===== src/rtl/mem_arbiter.sv =====
// Two-port-to-one RAM arbiter: data requests win, instruction fetch is served otherwise.
// Define MEM_ARB_FAIRNESS_EN to bound instruction starvation with a streak counter.
module mem_arbiter #(
    parameter int STARVE_LIMIT = 4
) (
    input  logic        CLK,
    input  logic        nRST,
    input  logic        iREN,
    input  logic [31:0] iaddr,
    input  logic        dREN,
    input  logic        dWEN,
    input  logic [31:0] daddr,
    input  logic [31:0] dstore,
    input  logic [1:0]  ramstate,
    input  logic [31:0] ramload,
    output logic        ihit,
    output logic [31:0] iload,
    output logic        dhit,
    output logic [31:0] dload,
    output logic [31:0] ramaddr,
    output logic [31:0] ramstore,
    output logic        ramREN,
    output logic        ramWEN,
    output logic        err
);

    typedef enum logic [1:0] {
        IDLE,
        IACC,
        DACC
    } state_t;

    localparam logic [1:0] RAM_ACCESS = 2'd2;
    localparam logic [1:0] RAM_ERROR  = 2'd3;

    if (STARVE_LIMIT < 1 || STARVE_LIMIT > 15) begin : g_limit_range
        $error("mem_arbiter: STARVE_LIMIT must be 1..15");
    end

    state_t state;
    state_t next;
    logic   force_i;

`ifdef MEM_ARB_FAIRNESS_EN
    localparam logic [3:0] LIMIT = 4'(STARVE_LIMIT);

    logic [3:0] streak;

    // Streak counts data grants taken while a fetch was waiting.
    always_ff @(posedge CLK) begin
        if (!nRST) begin
            streak <= '0;
        end else if (state == IDLE && next == DACC) begin
            if (!iREN)
                streak <= '0;
            else if (streak != LIMIT)
                streak <= streak + 4'd1;
        end else if (state == IDLE && next == IACC) begin
            streak <= '0;
        end
    end

    assign force_i = iREN && (streak == LIMIT);
`else
    assign force_i = 1'b0;
`endif

    always_ff @(posedge CLK) begin
        if (!nRST) begin
            state <= IDLE;
            err   <= 1'b0;
        end else begin
            state <= next;
            if (state != IDLE && ramstate == RAM_ERROR)
                err <= 1'b1;
        end
    end

    always_comb begin
        next     = state;
        ramaddr  = '0;
        ramstore = '0;
        ramREN   = 1'b0;
        ramWEN   = 1'b0;
        ihit     = 1'b0;
        dhit     = 1'b0;
        iload    = '0;
        dload    = '0;
        unique case (state)
            IDLE: begin
                if ((dREN || dWEN) && !force_i)
                    next = DACC;
                else if (iREN)
                    next = IACC;
            end
            IACC: begin
                if (!iREN) begin
                    next = IDLE;
                end else begin
                    ramaddr = iaddr;
                    ramREN  = 1'b1;
                    if (ramstate == RAM_ACCESS) begin
                        ihit  = 1'b1;
                        iload = ramload;
                        next  = IDLE;
                    end else if (ramstate == RAM_ERROR) begin
                        next = IDLE;
                    end
                end
            end
            DACC: begin
                if (!dREN && !dWEN) begin
                    next = IDLE;
                end else begin
                    ramaddr = daddr;
                    // A write wins when both enables are raised.
                    if (dWEN) begin
                        ramWEN   = 1'b1;
                        ramstore = dstore;
                    end else begin
                        ramREN = 1'b1;
                    end
                    if (ramstate == RAM_ACCESS) begin
                        dhit  = 1'b1;
                        dload = ramload;
                        next  = IDLE;
                    end else if (ramstate == RAM_ERROR) begin
                        next = IDLE;
                    end
                end
            end
            default: next = IDLE;
        endcase
    end

endmodule


===== config.mk =====
export PLATFORM = ihp-sg13g2
export DESIGN_NAME = mem_arbiter
export DESIGN_NICKNAME = d
export VERILOG_FILES = /design/src/rtl/mem_arbiter.sv
export SDC_FILE = /design/constraint.sdc
export NUM_CORES = 1
export LEC_CHECK = 0
export ABC_AREA = 1
export BUFFER_PORTS_ARGS = -buffer_cell sg13g2_buf_4
export CORE_MARGIN = 20
export CORE_UTILIZATION = 33
export CTS_CLUSTER_DIAMETER = 200
export DETAILED_ROUTE_END_ITERATION = 8
export PLACE_DENSITY = 0.89
export SYNTH_ARGS = -nofsm -noshare
export SYNTH_HDL_FRONTEND = slang
export SYNTH_SLANG_ARGS = --single-unit
export TNS_END_PERCENT = 20

===== constraint.sdc =====
create_clock -name CLK -period 2.3 [get_ports CLK]
set_clock_uncertainty 0.15 [all_clocks]
set_input_delay 0.115 -clock CLK [delete_from_list [all_inputs] [get_ports CLK]]
set_output_delay 0.115 -clock CLK [all_outputs]
set_load 0.005 [all_outputs]

===== ihp-sg13g2_excerpts/config.mk =====
# Excerpt of ihp-sg13g2/config.mk
# A value set with ?= is a default, which the design's own settings replace.
export DONT_USE_CELLS += \
sg13g2_lgcp_1 \
sg13g2_sighold \
sg13g2_slgcp_1 \
sg13g2_dfrbp_2
export IO_PLACER_V ?= Metal2
export IO_PLACER_H ?= Metal3
export MIN_ROUTING_LAYER    ?= Metal2
export MAX_ROUTING_LAYER    ?= Metal5

===== ihp-sg13g2_excerpts/tech.lef =====
# Excerpt of ihp-sg13g2/lef/sg13g2_tech.lef
LAYER Metal1
  TYPE ROUTING ;
  DIRECTION HORIZONTAL ;
  PITCH 0.42 ;
  WIDTH 0.16 ;
END Metal1
LAYER Metal2
  TYPE ROUTING ;
  DIRECTION VERTICAL ;
  PITCH 0.48 ;
  WIDTH 0.20 ;
END Metal2
LAYER Metal3
  TYPE ROUTING ;
  DIRECTION HORIZONTAL ;
  PITCH 0.42 ;
  WIDTH 0.20 ;
END Metal3
LAYER Metal4
  TYPE ROUTING ;
  DIRECTION VERTICAL ;
  PITCH 0.48 ;
  WIDTH 0.20 ;
END Metal4
LAYER Metal5
  TYPE ROUTING ;
  DIRECTION HORIZONTAL ;
  PITCH 0.42 ;
  WIDTH 0.20 ;
END Metal5
# Excerpt of ihp-sg13g2/lef/sg13g2_stdcell.lef
SITE CoreSite
  CLASS CORE ;
  SIZE 0.48 BY 3.78 ;
END CoreSite

===== ihp-sg13g2_excerpts/setRC.tcl =====
# Excerpt of ihp-sg13g2/setRC.tcl
# Resistance in kohm and capacitance in pF, per um of wire. Final timing uses extracted values instead.
set_layer_rc -layer Metal2 -resistance 2.53519E-03 -capacitance 1.69121E-04
set_layer_rc -layer Metal3 -resistance 1.54329E-03 -capacitance 1.82832E-04
set_layer_rc -layer Metal4 -resistance 6.31424E-04 -capacitance 1.66454E-04
set_layer_rc -layer Metal5 -resistance 6.84051E-04 -capacitance 8.57431E-05
set_wire_rc -signal -resistance 2.07259E-03 -capacitance 1.73072E-04
set_wire_rc -clock -resistance 2.48603E-03 -capacitance 1.44812E-04

===== ihp-sg13g2_excerpts/cells.lib =====
/* An excerpt, not the whole library; the values are those that the flow read. It holds, for a
   selection of cell families, the type with the most instances after synthesis of the first run.
   Some cells of the worst setup path after synthesis of the first run are included. Some of that
   path's arcs have their delay table, in full. The other tables are samples, cut to their first
   index points. Other cells, attributes and tables are omitted. */
/* ihp-sg13g2/lib/sg13g2_stdcell_typ_1p20V_25C.lib */
library (sg13g2_stdcell_typ_1p20V_25C) {
  delay_model : table_lookup;
  capacitive_load_unit (1,pf);
  leakage_power_unit : "1pW";
  time_unit : "1ns";
  voltage_unit : "1V";
  nom_temperature : 25;
  nom_voltage : 1.2;
  operating_conditions (sg13g2_stdcell_typ_1p20V_25C) {
    process : 1;
    temperature : 25;
    voltage : 1.2;
  }
  power_lut_template (POWER_7x7ds1) {
    variable_1 : input_transition_time;
    variable_2 : total_output_net_capacitance;
  }
  lu_table_template (TIMING_DELAY_7x7ds1) {
    variable_1 : input_net_transition;
    variable_2 : total_output_net_capacitance;
  }
  cell (sg13g2_buf_1) {
    area : 7.2576;
    cell_leakage_power : 110.317;
    pin (X) {
      direction : "output";
      function : "A";
    }
    pin (A) {
      direction : "input";
      capacitance : 0.00226339;
    }
  }
  cell (sg13g2_buf_8) {
    area : 23.5872;
    pin (X) {
      direction : "output";
      function : "A";
      timing () {
        related_pin : "A";
        timing_sense : positive_unate;
        timing_type : combinational;
        cell_fall (TIMING_DELAY_7x7ds1) {
          index_1 ("0.0186, 0.0966, 0.174, 0.3294, 0.6408, 1.263, 2.5074");
          index_2 ("0.001, 0.1872, 0.312, 0.5184, 0.864, 1.44, 2.4");
          values ( \
            "0.0630408, 0.128584, 0.164302, 0.222447, 0.319423, 0.480942, 0.749679", \
            "0.100198, 0.166951, 0.202729, 0.260967, 0.357986, 0.519298, 0.787991", \
            "0.124937, 0.193854, 0.229647, 0.287936, 0.384826, 0.546217, 0.814808", \
            "0.160674, 0.234479, 0.270332, 0.328381, 0.425315, 0.58644, 0.855168", \
            "0.209615, 0.292884, 0.329405, 0.386781, 0.483137, 0.643491, 0.912004", \
            "0.270826, 0.368124, 0.405768, 0.465241, 0.5607, 0.720198, 0.98756", \
            "0.347584, 0.465706, 0.509064, 0.569767, 0.666411, 0.82741, 1.09411" \
          );
        }
      }
    }
    pin (A) {
      direction : "input";
      capacitance : 0.00856578;
    }
  }
  cell (sg13g2_inv_1) {
    area : 5.4432;
    cell_leakage_power : 63.0032;
    pin (Y) {
      direction : "output";
      function : "!(A)";
      timing () {
        related_pin : "A";
        timing_sense : negative_unate;
        timing_type : combinational;
        cell_fall (TIMING_DELAY_7x7ds1) {
          index_1 ("0.0186, 0.0966, 0.174, 0.3294, 0.6408, 1.263, 2.5074");
          index_2 ("0.001, 0.0234, 0.039, 0.0648, 0.108, 0.18, 0.3");
          values ( \
            "0.0198838, 0.0721482, 0.106608, 0.163526, 0.258838, 0.417664, 0.68239", \
            "0.0396842, 0.11785, 0.155482, 0.21366, 0.309006, 0.467732, 0.732414", \
            "0.0504068, 0.151895, 0.196172, 0.259858, 0.357974, 0.517016, 0.781368", \
            "0.0639681, 0.20284, 0.259958, 0.33725, 0.447722, 0.613551, 0.87889", \
            "0.0825663, 0.278092, 0.355484, 0.457674, 0.59548, 0.788178, 1.07181", \
            "0.10692, 0.382434, 0.493138, 0.633677, 0.820791, 1.06594, 1.40599", \
            "0.138582, 0.518518, 0.678865, 0.883179, 1.1421, 1.4823, 1.92415" \
          );
        }
      }
      internal_power () {
        related_pin : "A";
        rise_power (POWER_7x7ds1) {
          index_1 ("0.0186, 0.0966");
          index_2 ("0.001, 0.0234");
          values ( \
            "0.00151837, 0.00195253", \
            "0.00151792, 0.00171085" \
          );
        }
      }
    }
    pin (A) {
      direction : "input";
      capacitance : 0.00286745;
    }
  }
  cell (sg13g2_nand3_1) {
    area : 9.072;
    cell_leakage_power : 87.1848;
    pin (Y) {
      direction : "output";
      function : "!(A*B*C)";
    }
    pin (A) {
      direction : "input";
      capacitance : 0.00287977;
    }
    pin (B) {
      direction : "input";
      capacitance : 0.00300949;
    }
    pin (C) {
      direction : "input";
      capacitance : 0.00297917;
    }
  }
  cell (sg13g2_nor2b_1) {
    area : 9.072;
    cell_leakage_power : 130.258;
    pin (Y) {
      direction : "output";
      function : "!(A+!B_N)";
      internal_power () {
        related_pin : "B_N";
        rise_power (POWER_7x7ds1) {
          index_1 ("0.0186, 0.0966");
          index_2 ("0.001, 0.0234");
          values ( \
            "0.00436584, 0.0045332", \
            "0.00426615, 0.00448037" \
          );
        }
      }
    }
    pin (A) {
      direction : "input";
      capacitance : 0.00292348;
    }
    pin (B_N) {
      direction : "input";
      capacitance : 0.00226593;
    }
  }
  cell (sg13g2_nor3_2) {
    area : 16.3296;
    pin (Y) {
      direction : "output";
      function : "!(A+B+C)";
      timing () {
        related_pin : "C";
        timing_sense : negative_unate;
        timing_type : combinational;
        cell_rise (TIMING_DELAY_7x7ds1) {
          index_1 ("0.0186, 0.0966, 0.174, 0.3294, 0.6408, 1.263, 2.5074");
          index_2 ("0.001, 0.0468, 0.078, 0.1296, 0.216, 0.36, 0.6");
          values ( \
            "0.0462979, 0.253526, 0.390759, 0.617562, 0.997037, 1.62928, 2.68308", \
            "0.0695274, 0.282839, 0.420789, 0.648393, 1.02916, 1.66096, 2.71514", \
            "0.0837911, 0.313448, 0.451341, 0.678827, 1.05892, 1.69223, 2.74592", \
            "0.103388, 0.372808, 0.514885, 0.74282, 1.1224, 1.75539, 2.80949", \
            "0.131708, 0.469908, 0.631673, 0.872589, 1.25616, 1.88833, 2.94145", \
            "0.171893, 0.606864, 0.806901, 1.08925, 1.50625, 2.1514, 3.20189", \
            "0.229713, 0.794729, 1.05377, 1.40776, 1.91268, 2.63493, 3.73142" \
          );
        }
      }
    }
    pin (A) {
      direction : "input";
      capacitance : 0.00575969;
    }
    pin (B) {
      direction : "input";
      capacitance : 0.0057518;
    }
    pin (C) {
      direction : "input";
      capacitance : 0.00557185;
    }
  }
  cell (sg13g2_o21ai_1) {
    area : 9.072;
    cell_leakage_power : 126.64;
    pin (Y) {
      direction : "output";
      function : "!((A1+A2)*B1)";
    }
    pin (A1) {
      direction : "input";
      capacitance : 0.00337155;
    }
    pin (A2) {
      direction : "input";
      capacitance : 0.0033406;
    }
    pin (B1) {
      direction : "input";
      capacitance : 0.00320963;
    }
  }
}

# [The excerpt's cells in the synthesized netlist of the first run]
[synth_cell_usage] cell_type="inv_1" count=61 total_area_um2=332.0
[synth_cell_usage] cell_type="nor2b_1" count=35 total_area_um2=317.5
[synth_cell_usage] cell_type="nand3_1" count=34 total_area_um2=308.4
[synth_cell_usage] cell_type="o21ai_1" count=33 total_area_um2=299.4
[synth_cell_usage] cell_type="buf_1" count=16 total_area_um2=116.1
[synth_cell_usage] cell_type="buf_8" count=3 total_area_um2=70.8
[synth_cell_usage] cell_type="nor3_2" count=1 total_area_um2=16.3
[synth_cell_usage] cell_type="types not in the excerpt (12)" count=86 total_area_um2=952.6
[synth_cell_usage] cell_type="all cells" count=269 total_area_um2=2413.2

# [Slew, load and delay along the worst setup path after synthesis of the first run]
# Ideal clock, no wire load.
[synth_launch] kind="register to output" launch_clock_arrival_ns=0.0000
[synth_path_arcs] cell_type="dfrbpq_1" arc="CLK->Q" edge_in_out="rise->rise" input_slew_ns=0.0000 output_load_pF=0.0116 arc_delay_ns=0.1781
[synth_path_arcs] cell_type="inv_1" arc="A->Y" edge_in_out="rise->fall" input_slew_ns=0.0578 output_load_pF=0.0083 arc_delay_ns=0.0511
[synth_path_arcs] cell_type="nor2_2" arc="B->Y" edge_in_out="fall->rise" input_slew_ns=0.0387 output_load_pF=0.0190 arc_delay_ns=0.0938
[synth_path_arcs] cell_type="inv_1" arc="A->Y" edge_in_out="rise->fall" input_slew_ns=0.0974 output_load_pF=0.0086 arc_delay_ns=0.0662
[synth_path_arcs] cell_type="nor3_2" arc="C->Y" edge_in_out="fall->rise" input_slew_ns=0.0468 output_load_pF=0.0108 arc_delay_ns=0.0994
[synth_path_arcs] cell_type="inv_2" arc="A->Y" edge_in_out="rise->fall" input_slew_ns=0.1099 output_load_pF=0.0310 arc_delay_ns=0.0929
[synth_path_arcs] cell_type="buf_8" arc="A->X" edge_in_out="fall->fall" input_slew_ns=0.0681 output_load_pF=0.0551 arc_delay_ns=0.1059
[synth_path_arcs] cell_type="nor2_2" arc="B->Y" edge_in_out="fall->rise" input_slew_ns=0.0373 output_load_pF=0.0050 arc_delay_ns=0.0488
[synth_capture] arrival_ns=0.7362 required_time_ns=2.0350 setup_slack_ns=1.2988

==> metrics.md, run 1 <==
| Metric | Value |
|---|---|
| Status | aborted with a tool error |
| Stop stage | global placement |
| Tool error | [ERROR GPL-0301] Utilization 100.175 % exceeds 100%. |
| Yosys warning count | 1 |
| Number of synthesized register bits | 3 |
| Starting density of the core | 35.8% |
| Sequential share of the synthesized area | 6.09% |
| Mapped Cells | 269 |
| Count leader, synth | inv_1 |
| Top cell type by total area after synthesis | inv_1 |
| Std-Cell Rows | 21 |
| Port bufs | 267 |
| Die Span X | 126 um |
| Netlist cell types | 19 |
| Synth Flop Type | dfrbpq_1 |
| Avg Inst Size Synth | 8.97 um^2 |
| Mapped Area | 2410 um^2 |
| Top post-synthesis cells by area | inv_1, nor2b_1, nand3_1 |
| Top cell type's share of synthesized area | 13.8% |
| # IOs | 268 |
| Die H | 126 um |
| Commonest cells in the netlist | inv_1, nor2b_1, nand3_1 |
cells by family after synthesis:
kind of cell           share of synthesized area, %
AO/OA/AOI/OAI                                  12.9
flip-flops                                     6.09
AND/OR/NAND/NOR                                58.1
other                                         0.301
buffers and inverters                          22.6
==> run 2: changes to the inputs <==
CORE_UTILIZATION = 25   (was 33)
CTS_CLUSTER_DIAMETER = not set   (was 200)
PLACE_DENSITY = not set   (was 0.89)
PLACE_DENSITY_LB_ADDON = 0.15   (was not set)
==> metrics.md, run 2 <==
| Metric | Value |
|---|---|
| Final Cell Area | 6380 um^2 |
| # IOs | 268 (unchanged) |
| Setup_tns | 0 ns |
| Sequential share of the synthesized area | 6.09% (unchanged) |
| CTS max path bufs | 2 |
| Internal Pwr Total | 0.334 mW |
| Worst slew pin tran | 0.298 ns |
| Worst Slack Setup Final | 0.666 ns |
| Final core utilization | 69.0% |
| Status | complete, no violations |
| Crit path launch | state[1] |
| Switching Share | 27.9% |
| Number of synthesized register bits | 3 (unchanged) |
| Fill cells | 467 |
| Hold Path Class | primary input to flop |
| Commonest non-fill, non-tap cells in the layout | buf_4, inv_1, nor2b_1, nand3_1, o21ai_1 |
| Fin crit share | 71.0% |
| Placed cells | 547 |
| CTS tree | done |
| Crit. End Element | output port |
| H-tree level count | 1 |
| Avg Inst Size Synth | 8.97 um^2 (unchanged) |
| Max Fanout on Critical Path | 8 |
| Hpwl dp | 13700 um |
| PostCTS Resize Cnt | 0 |
| Leak Pwr | 261 nW |
| Crit path kind | flop to output port |
| Top post-synthesis cells by area | inv_1, nor2b_1, nand3_1 |
| Diodes inserted | 0 |
| Commonest cells in the netlist | inv_1, nor2b_1, nand3_1 |
| Most flop-heavy register | state |
| Tap Count | 0 |
| CTS clk-pin slew, worst paths | 0.03 ns |
| Die area | 19100 um^2 |
| FF-to-FF Start | state[0] |
| Layout Nets | 688 |
| Finish-stage setup viols | 0 |
| Max reg flops | 2 |
| MaxCap Viol Count | 0 |
| Grt total ovfl | 0 |
| Final hold vios | 0 |
| Fmax | 0.612 GHz |
| Max Slew Vio Count | 0 |
| Clock Latency Late Sink | 0.15 ns |
| Mapped Area | 2410 um^2 (unchanged) |
| Final ANT Viol Nets | 0 |
| Layout area overhead | 164% |
| Die Span X | 138 um (+10%) |
| Netlist cell types | 19 (unchanged) |
| Std-Cell Rows | 25 (+19%) |
| Vias in the first global route | 2626 |
| Total number of vias | 2534 |
| Yosys warning count | 1 (unchanged) |
| Post-route insts no fill | 552 |
| VDD IR-drop max | 2.39 mV |
| Wire per inst | 26.5 um |
| Share of cells above drive strength 1 | 54.9% |
| Setup WS pre-CTS | 0.815 ns |
| Clock sink count | 3 |
| Hold path start | ramstate[1] |
| Startpoint types | flop |
| Slew Limit Headroom | 88.1% |
| Data arrival, critical path | 1.37 ns |
| Total power | 0.464 mW |
| Top cell type's share of synthesized area | 13.8% (unchanged) |
| Total global-route track usage | 10.1% |
| Drt pass-1 iters | 4 |
| Largest regs | state (2), err (1) |
| Hold slack | 0.0496 ns |
| Count leader, synth | inv_1 |
| Leading cell type in the layout, fill and taps excluded | buf_4 |
| TritonCTS Buffers | 3 |
| Cell Area, Placed | 6320 um^2 |
| NetSw | 0.129 mW |
| Clk root buf | buf_4 |
| Register area | 147 um^2 |
| First-pass GRT wire length | 20900 um |
| Die H | 138 um (+10%) |
| Mapped Cells | 269 (unchanged) |
| Top cell type by total area after synthesis | inv_1 |
| Port bufs | 267 (unchanged) |
| Multi-input gate area | 1710 um^2 |
| Clock power share | 14.5% |
| Vias per inst | 4.59 |
| Gate power share | 69.1% |
| Starting DRC count in detailed routing | 100 |
| Pins over their fanout limit | 0 |
| Total core area | 9250 um^2 |
| Sequential share of power | 16.4% |
| Starting density of the core | 26.1% (-9.7 points) |
| Power Density | 72.7 nW/um^2 |
| Synth Flop Type | dfrbpq_1 |
| Largest net degree at the start of global routing | 9 |
| RSZ-0062 raised after global routing | false |
| # DRC | 0 |
| Data required, critical path | 2.04 ns |
| Min Tclk post-route | 1.63 ns |
| Initial antenna violation count | 0 |
| Routability cong. | 0.644 |
| Total wire length | 14600 um |
==> run 2: cell counts after synthesis <==
Identical to the previous run, type by type.
==> run 2: routing by layer <==
| layer | wire length [um] | vias up | GRT usage, % |
|---|---|---|---|
| Metal2 | 8130 | 1105 | 26.4 |
| Metal4 | 344 | 0 | 0.340 |
| Metal3 | 6150 | 42 | 15.1 |
| Metal1 | - | 1387 | - |
| Metal5 | 0 | - | 0 |
==> run 2: worst paths after layout <==
path / endpoint / slack [ns] / cells after the start
setup / recovery: ramaddr[29] / 0.67 / 7
setup reg to reg: state[0] / 1.47 / 4
hold reg to reg: err / 0.16 / 2
hold / removal: state[1] / 0.05 / 3
==> run 2: power groups by stage <==
stage	combinational, mW	sequential [mW]	clock, mW
floorplan	0.0958	0.0762	0
global placement	0.315	0.0763	0
detailed placement	0.321	0.0766	0
CTS	0.323	0.0760	0.0672
global route	0.344	0.0762	0.0702
finish	0.320	0.0760	0.0672
==> run 2: worst max-delay path: stages, from the launching register on <==
cell and delay [ns]:
dfrbpq_1 0.19, inv_1 0.06, nand3_1 0.24, buf_1 0.17, buf_1 0.14, buf_1 0.16, o21ai_1 0.13, buf_4 0.12
==> run 2: layout make-up <==
class | instances | area share, %
tie | 3 | 0.341
clock inverter | 1 | 0.0853
multi-input combinational | 182 | 26.9
inverter | 62 | 5.32
timing repair buffer | 298 | 64.4
sequential | 3 | 2.30
clock buffer | 3 | 0.682
==> run 2: kinds of logic (layout without fill, tap and decap cells) <==
group	after synthesis	in the layout	synth area share [%]
other cells	1	3	0.301
simple gates	148	148	58.1
buf+inv	83	364	22.6
flops	3	3	6.09
compound gates	34	34	12.9
==> run 2: timing repair <==
action	4_1_cts	5_1_grt
setup buffers	0	0
endpoints found under the hold margin	3	0
hold buffers	1	0
No activity file was read; power rests on OpenSTA's default activity.
==> run 3: changes to the inputs <==
clock period = 1.56 ns   (was 2.3 ns; I/O delays follow)
==> metrics.md, run 3 (synthesis gave the netlist of run 2 again) <==
| Metric | Value |
|---|---|
| Status | complete, no violations |
| Std-Cell Rows | 25 (unchanged) |
| Fin crit share | 92.3% |
| Vias per inst | 4.53 (-1.3%) |
| Min Tclk post-route | 1.44 ns |
| Crit path kind | flop to output port |
| Pins over their fanout limit | 0 (unchanged) |
| Clock Latency Late Sink | 0.15 ns (about the same) |
| Total number of vias | 2528 (-0.24%) |
| Post-route insts no fill | 558 (+1.1%) |
| Total wire length | 15000 um (+2.9%) |
| Hold Path Class | primary input to flop |
| Total power | 0.689 mW (+49%) |
| Largest net degree at the start of global routing | 9 (unchanged) |
| Worst slew pin tran | 0.225 ns (-0.0730 ns) |
| CTS max path bufs | 2 (unchanged) |
| CTS clk-pin slew, worst paths | 0.03 ns (about the same) |
| Fmax | 0.695 GHz |
| RSZ-0062 raised after global routing | false |
| Vias in the first global route | 2616 (-0.38%) |
| Total global-route track usage | 10.4% (+0.25 points) |
| Final ANT Viol Nets | 0 (unchanged) |
| # DRC | 0 (unchanged) |
| Leading cell type in the layout, fill and taps excluded | buf_4 |
| Hpwl dp | 14200 um (+3.1%) |
| CTS tree | done |
| MaxCap Viol Count | 0 (unchanged) |
| Placed cells | 553 (+1.1%) |
| WP buf/inv | 5 (unchanged) |
| Max Fanout on Critical Path | 8 (unchanged) |
| Clock sink count | 3 (unchanged) |
| Worst-case reg-to-reg path depth | 4 (unchanged) |
| Largest regs | state (2), err (1) |
| First-pass GRT wire length | 21300 um (+1.8%) |
| FF-to-FF Start | state[0] |
| Worst path max stage delay | 0.20 ns (-0.04 ns) |
| Finish-stage setup viols | 0 (unchanged) |
| TritonCTS Buffers | 3 (unchanged) |
| Crit. End Element | output port |
| Commonest non-fill, non-tap cells in the layout | buf_4, inv_1, nor2b_1, nand3_1, o21ai_1 |
| Setup slack, reg-to-reg | 0.73 ns (-0.74 ns) |
| Layout area overhead | 167% |
| Startpoint types | flop |
| CP top delay family | buffers and inverters |
| Fill cells | 490 (+4.9%) |
| H-tree level count | 1 (unchanged) |
| VDD IR-drop max | 3.24 mV (+36%) |
| Die Span X | 138 um (unchanged) |
| Tap Count | 0 (unchanged) |
| Register area | 147 um^2 (unchanged) |
| RR Endpoint | state[0] |
| Initial antenna violation count | 0 (unchanged) |
| Cell Area, Placed | 6360 um^2 (+0.72%) |
| Layout Nets | 694 (+0.87%) |
| Setup_tns | 0 ns (unchanged) |
| Diodes inserted | 0 (unchanged) |
| Leak Pwr | 253 nW (-3.1%) |
| Grt total ovfl | 0 (unchanged) |
| Share of cells above drive strength 1 | 55.2% (+0.31 points) |
| Max reg flops | 2 (unchanged) |
| Worst hold endpoint | state[1] |
| Data required, critical path | 1.33 ns (-0.71 ns) |
| Wire per inst | 27.0 um (+1.8%) |
| Starting density of the core | 26.1% (unchanged) |
| Critical Path Slowest Stage Cell | dfrbpq_1 |
| Die area | 19100 um^2 (unchanged) |
| # IOs | 268 (unchanged) |
| Die H | 138 um (unchanged) |
| Drt pass-1 iters | 4 (unchanged) |
| Final hold vios | 0 (unchanged) |
| Clk root buf | buf_4 |
| Final Cell Area | 6430 um^2 (+0.82%) |
| Starting DRC count in detailed routing | 134 (+34%) |
| Max Slew Vio Count | 0 (unchanged) |
| Routability cong. | 0.644 (about the same) |
| Crit path depth | 8 (+1) |
| Total core area | 9250 um^2 (unchanged) |
| Most flop-heavy register | state |
| Multi-input gate area | 1710 um^2 (unchanged) |
| Hold path start | ramstate[1] |
| Hold depth | 3 (unchanged) |
| Port bufs | 267 (unchanged) |
| Data arrival, critical path | 1.21 ns (-0.16 ns) |
| Slew Limit Headroom | 91.0% (+2.9 points) |
| Power Density | 107 nW/um^2 (+47%) |
| Critical Path, Cell by Cell | inv_1 > nor2_2 > inv_1 > nor3_2 > inv_2 > buf_1 > nor2_2 > buf_4 |
[run 3: cell types whose count changed in the layout (fill, tap and decap cells not counted)]
| cell | previous run | this run |
|---|---|---|
| buf_2 | 0 | 5 |
| buf_1 | 30 | 31 |
[run 3: worst max-delay path by stage]
stage	from	end	slack, ns
detailed placement	state[1]	dload[31]	0.23
global placement	state[1]	ramaddr[25]	0.31
CTS	state[1]	dload[31]	0.06
finish	state[1]	dload[7]	0.12
global route	state[1]	dload[6]	0.00007
floorplan	state[1]	dload[0]	0.60
[run 3: what timing repair did]
| action | CTS | global route |
|---|---|---|
| setup buffers | 0 | 0 |
| setup endpoints to repair | 0 | 16 |
| hold buffers | 1 | 0 |
| hold endpoints to repair | 3 | 0 |
| resized for setup | 0 | 4 |
[run 3: power breakdown]
| group | internal (mW) | total, mW | switching, mW |
|---|---|---|---|
| combinational | 0.315 | 0.480 | 0.165 |
| sequential | 0.110 | 0.112 | 0.00251 |
| clock | 0.0716 | 0.0974 | 0.0256 |
[run 3: tightest hold or removal path: stages]
cell and delay (ns):
buf_4 0.07, a21o_1 0.10, nor3_1 0.03
[run 3: cell type report]
type / instances / area share (%)
tie: 3 / 0.338
inverter: 62 / 5.27
sequential: 3 / 2.28
timing repair buffer: 304 / 64.7
clock buffer: 3 / 0.677
multi-input combinational: 182 / 26.6
clock inverter: 1 / 0.0846
[run 3: routing by layer]
layer | GRT usage, % | routed length (um)
Metal4 | 0 | 219
Metal5 | 0 | 9
Metal3 | 15.2 | 6160
Metal2 | 27.8 | 8660
[run 3: per-stage QoR]
stage	setup slack, ns	utilization [%]	hold WS (ns)
floorplan	0.596	-	0.0139
global placement	0.305	68.7	0.0827
detailed placement	0.228	68.7	0.0894
CTS	0.0563	69.5	0.0184
global route	0.0000681	69.5	0.0307
finish	0.121	69.5	0.0195
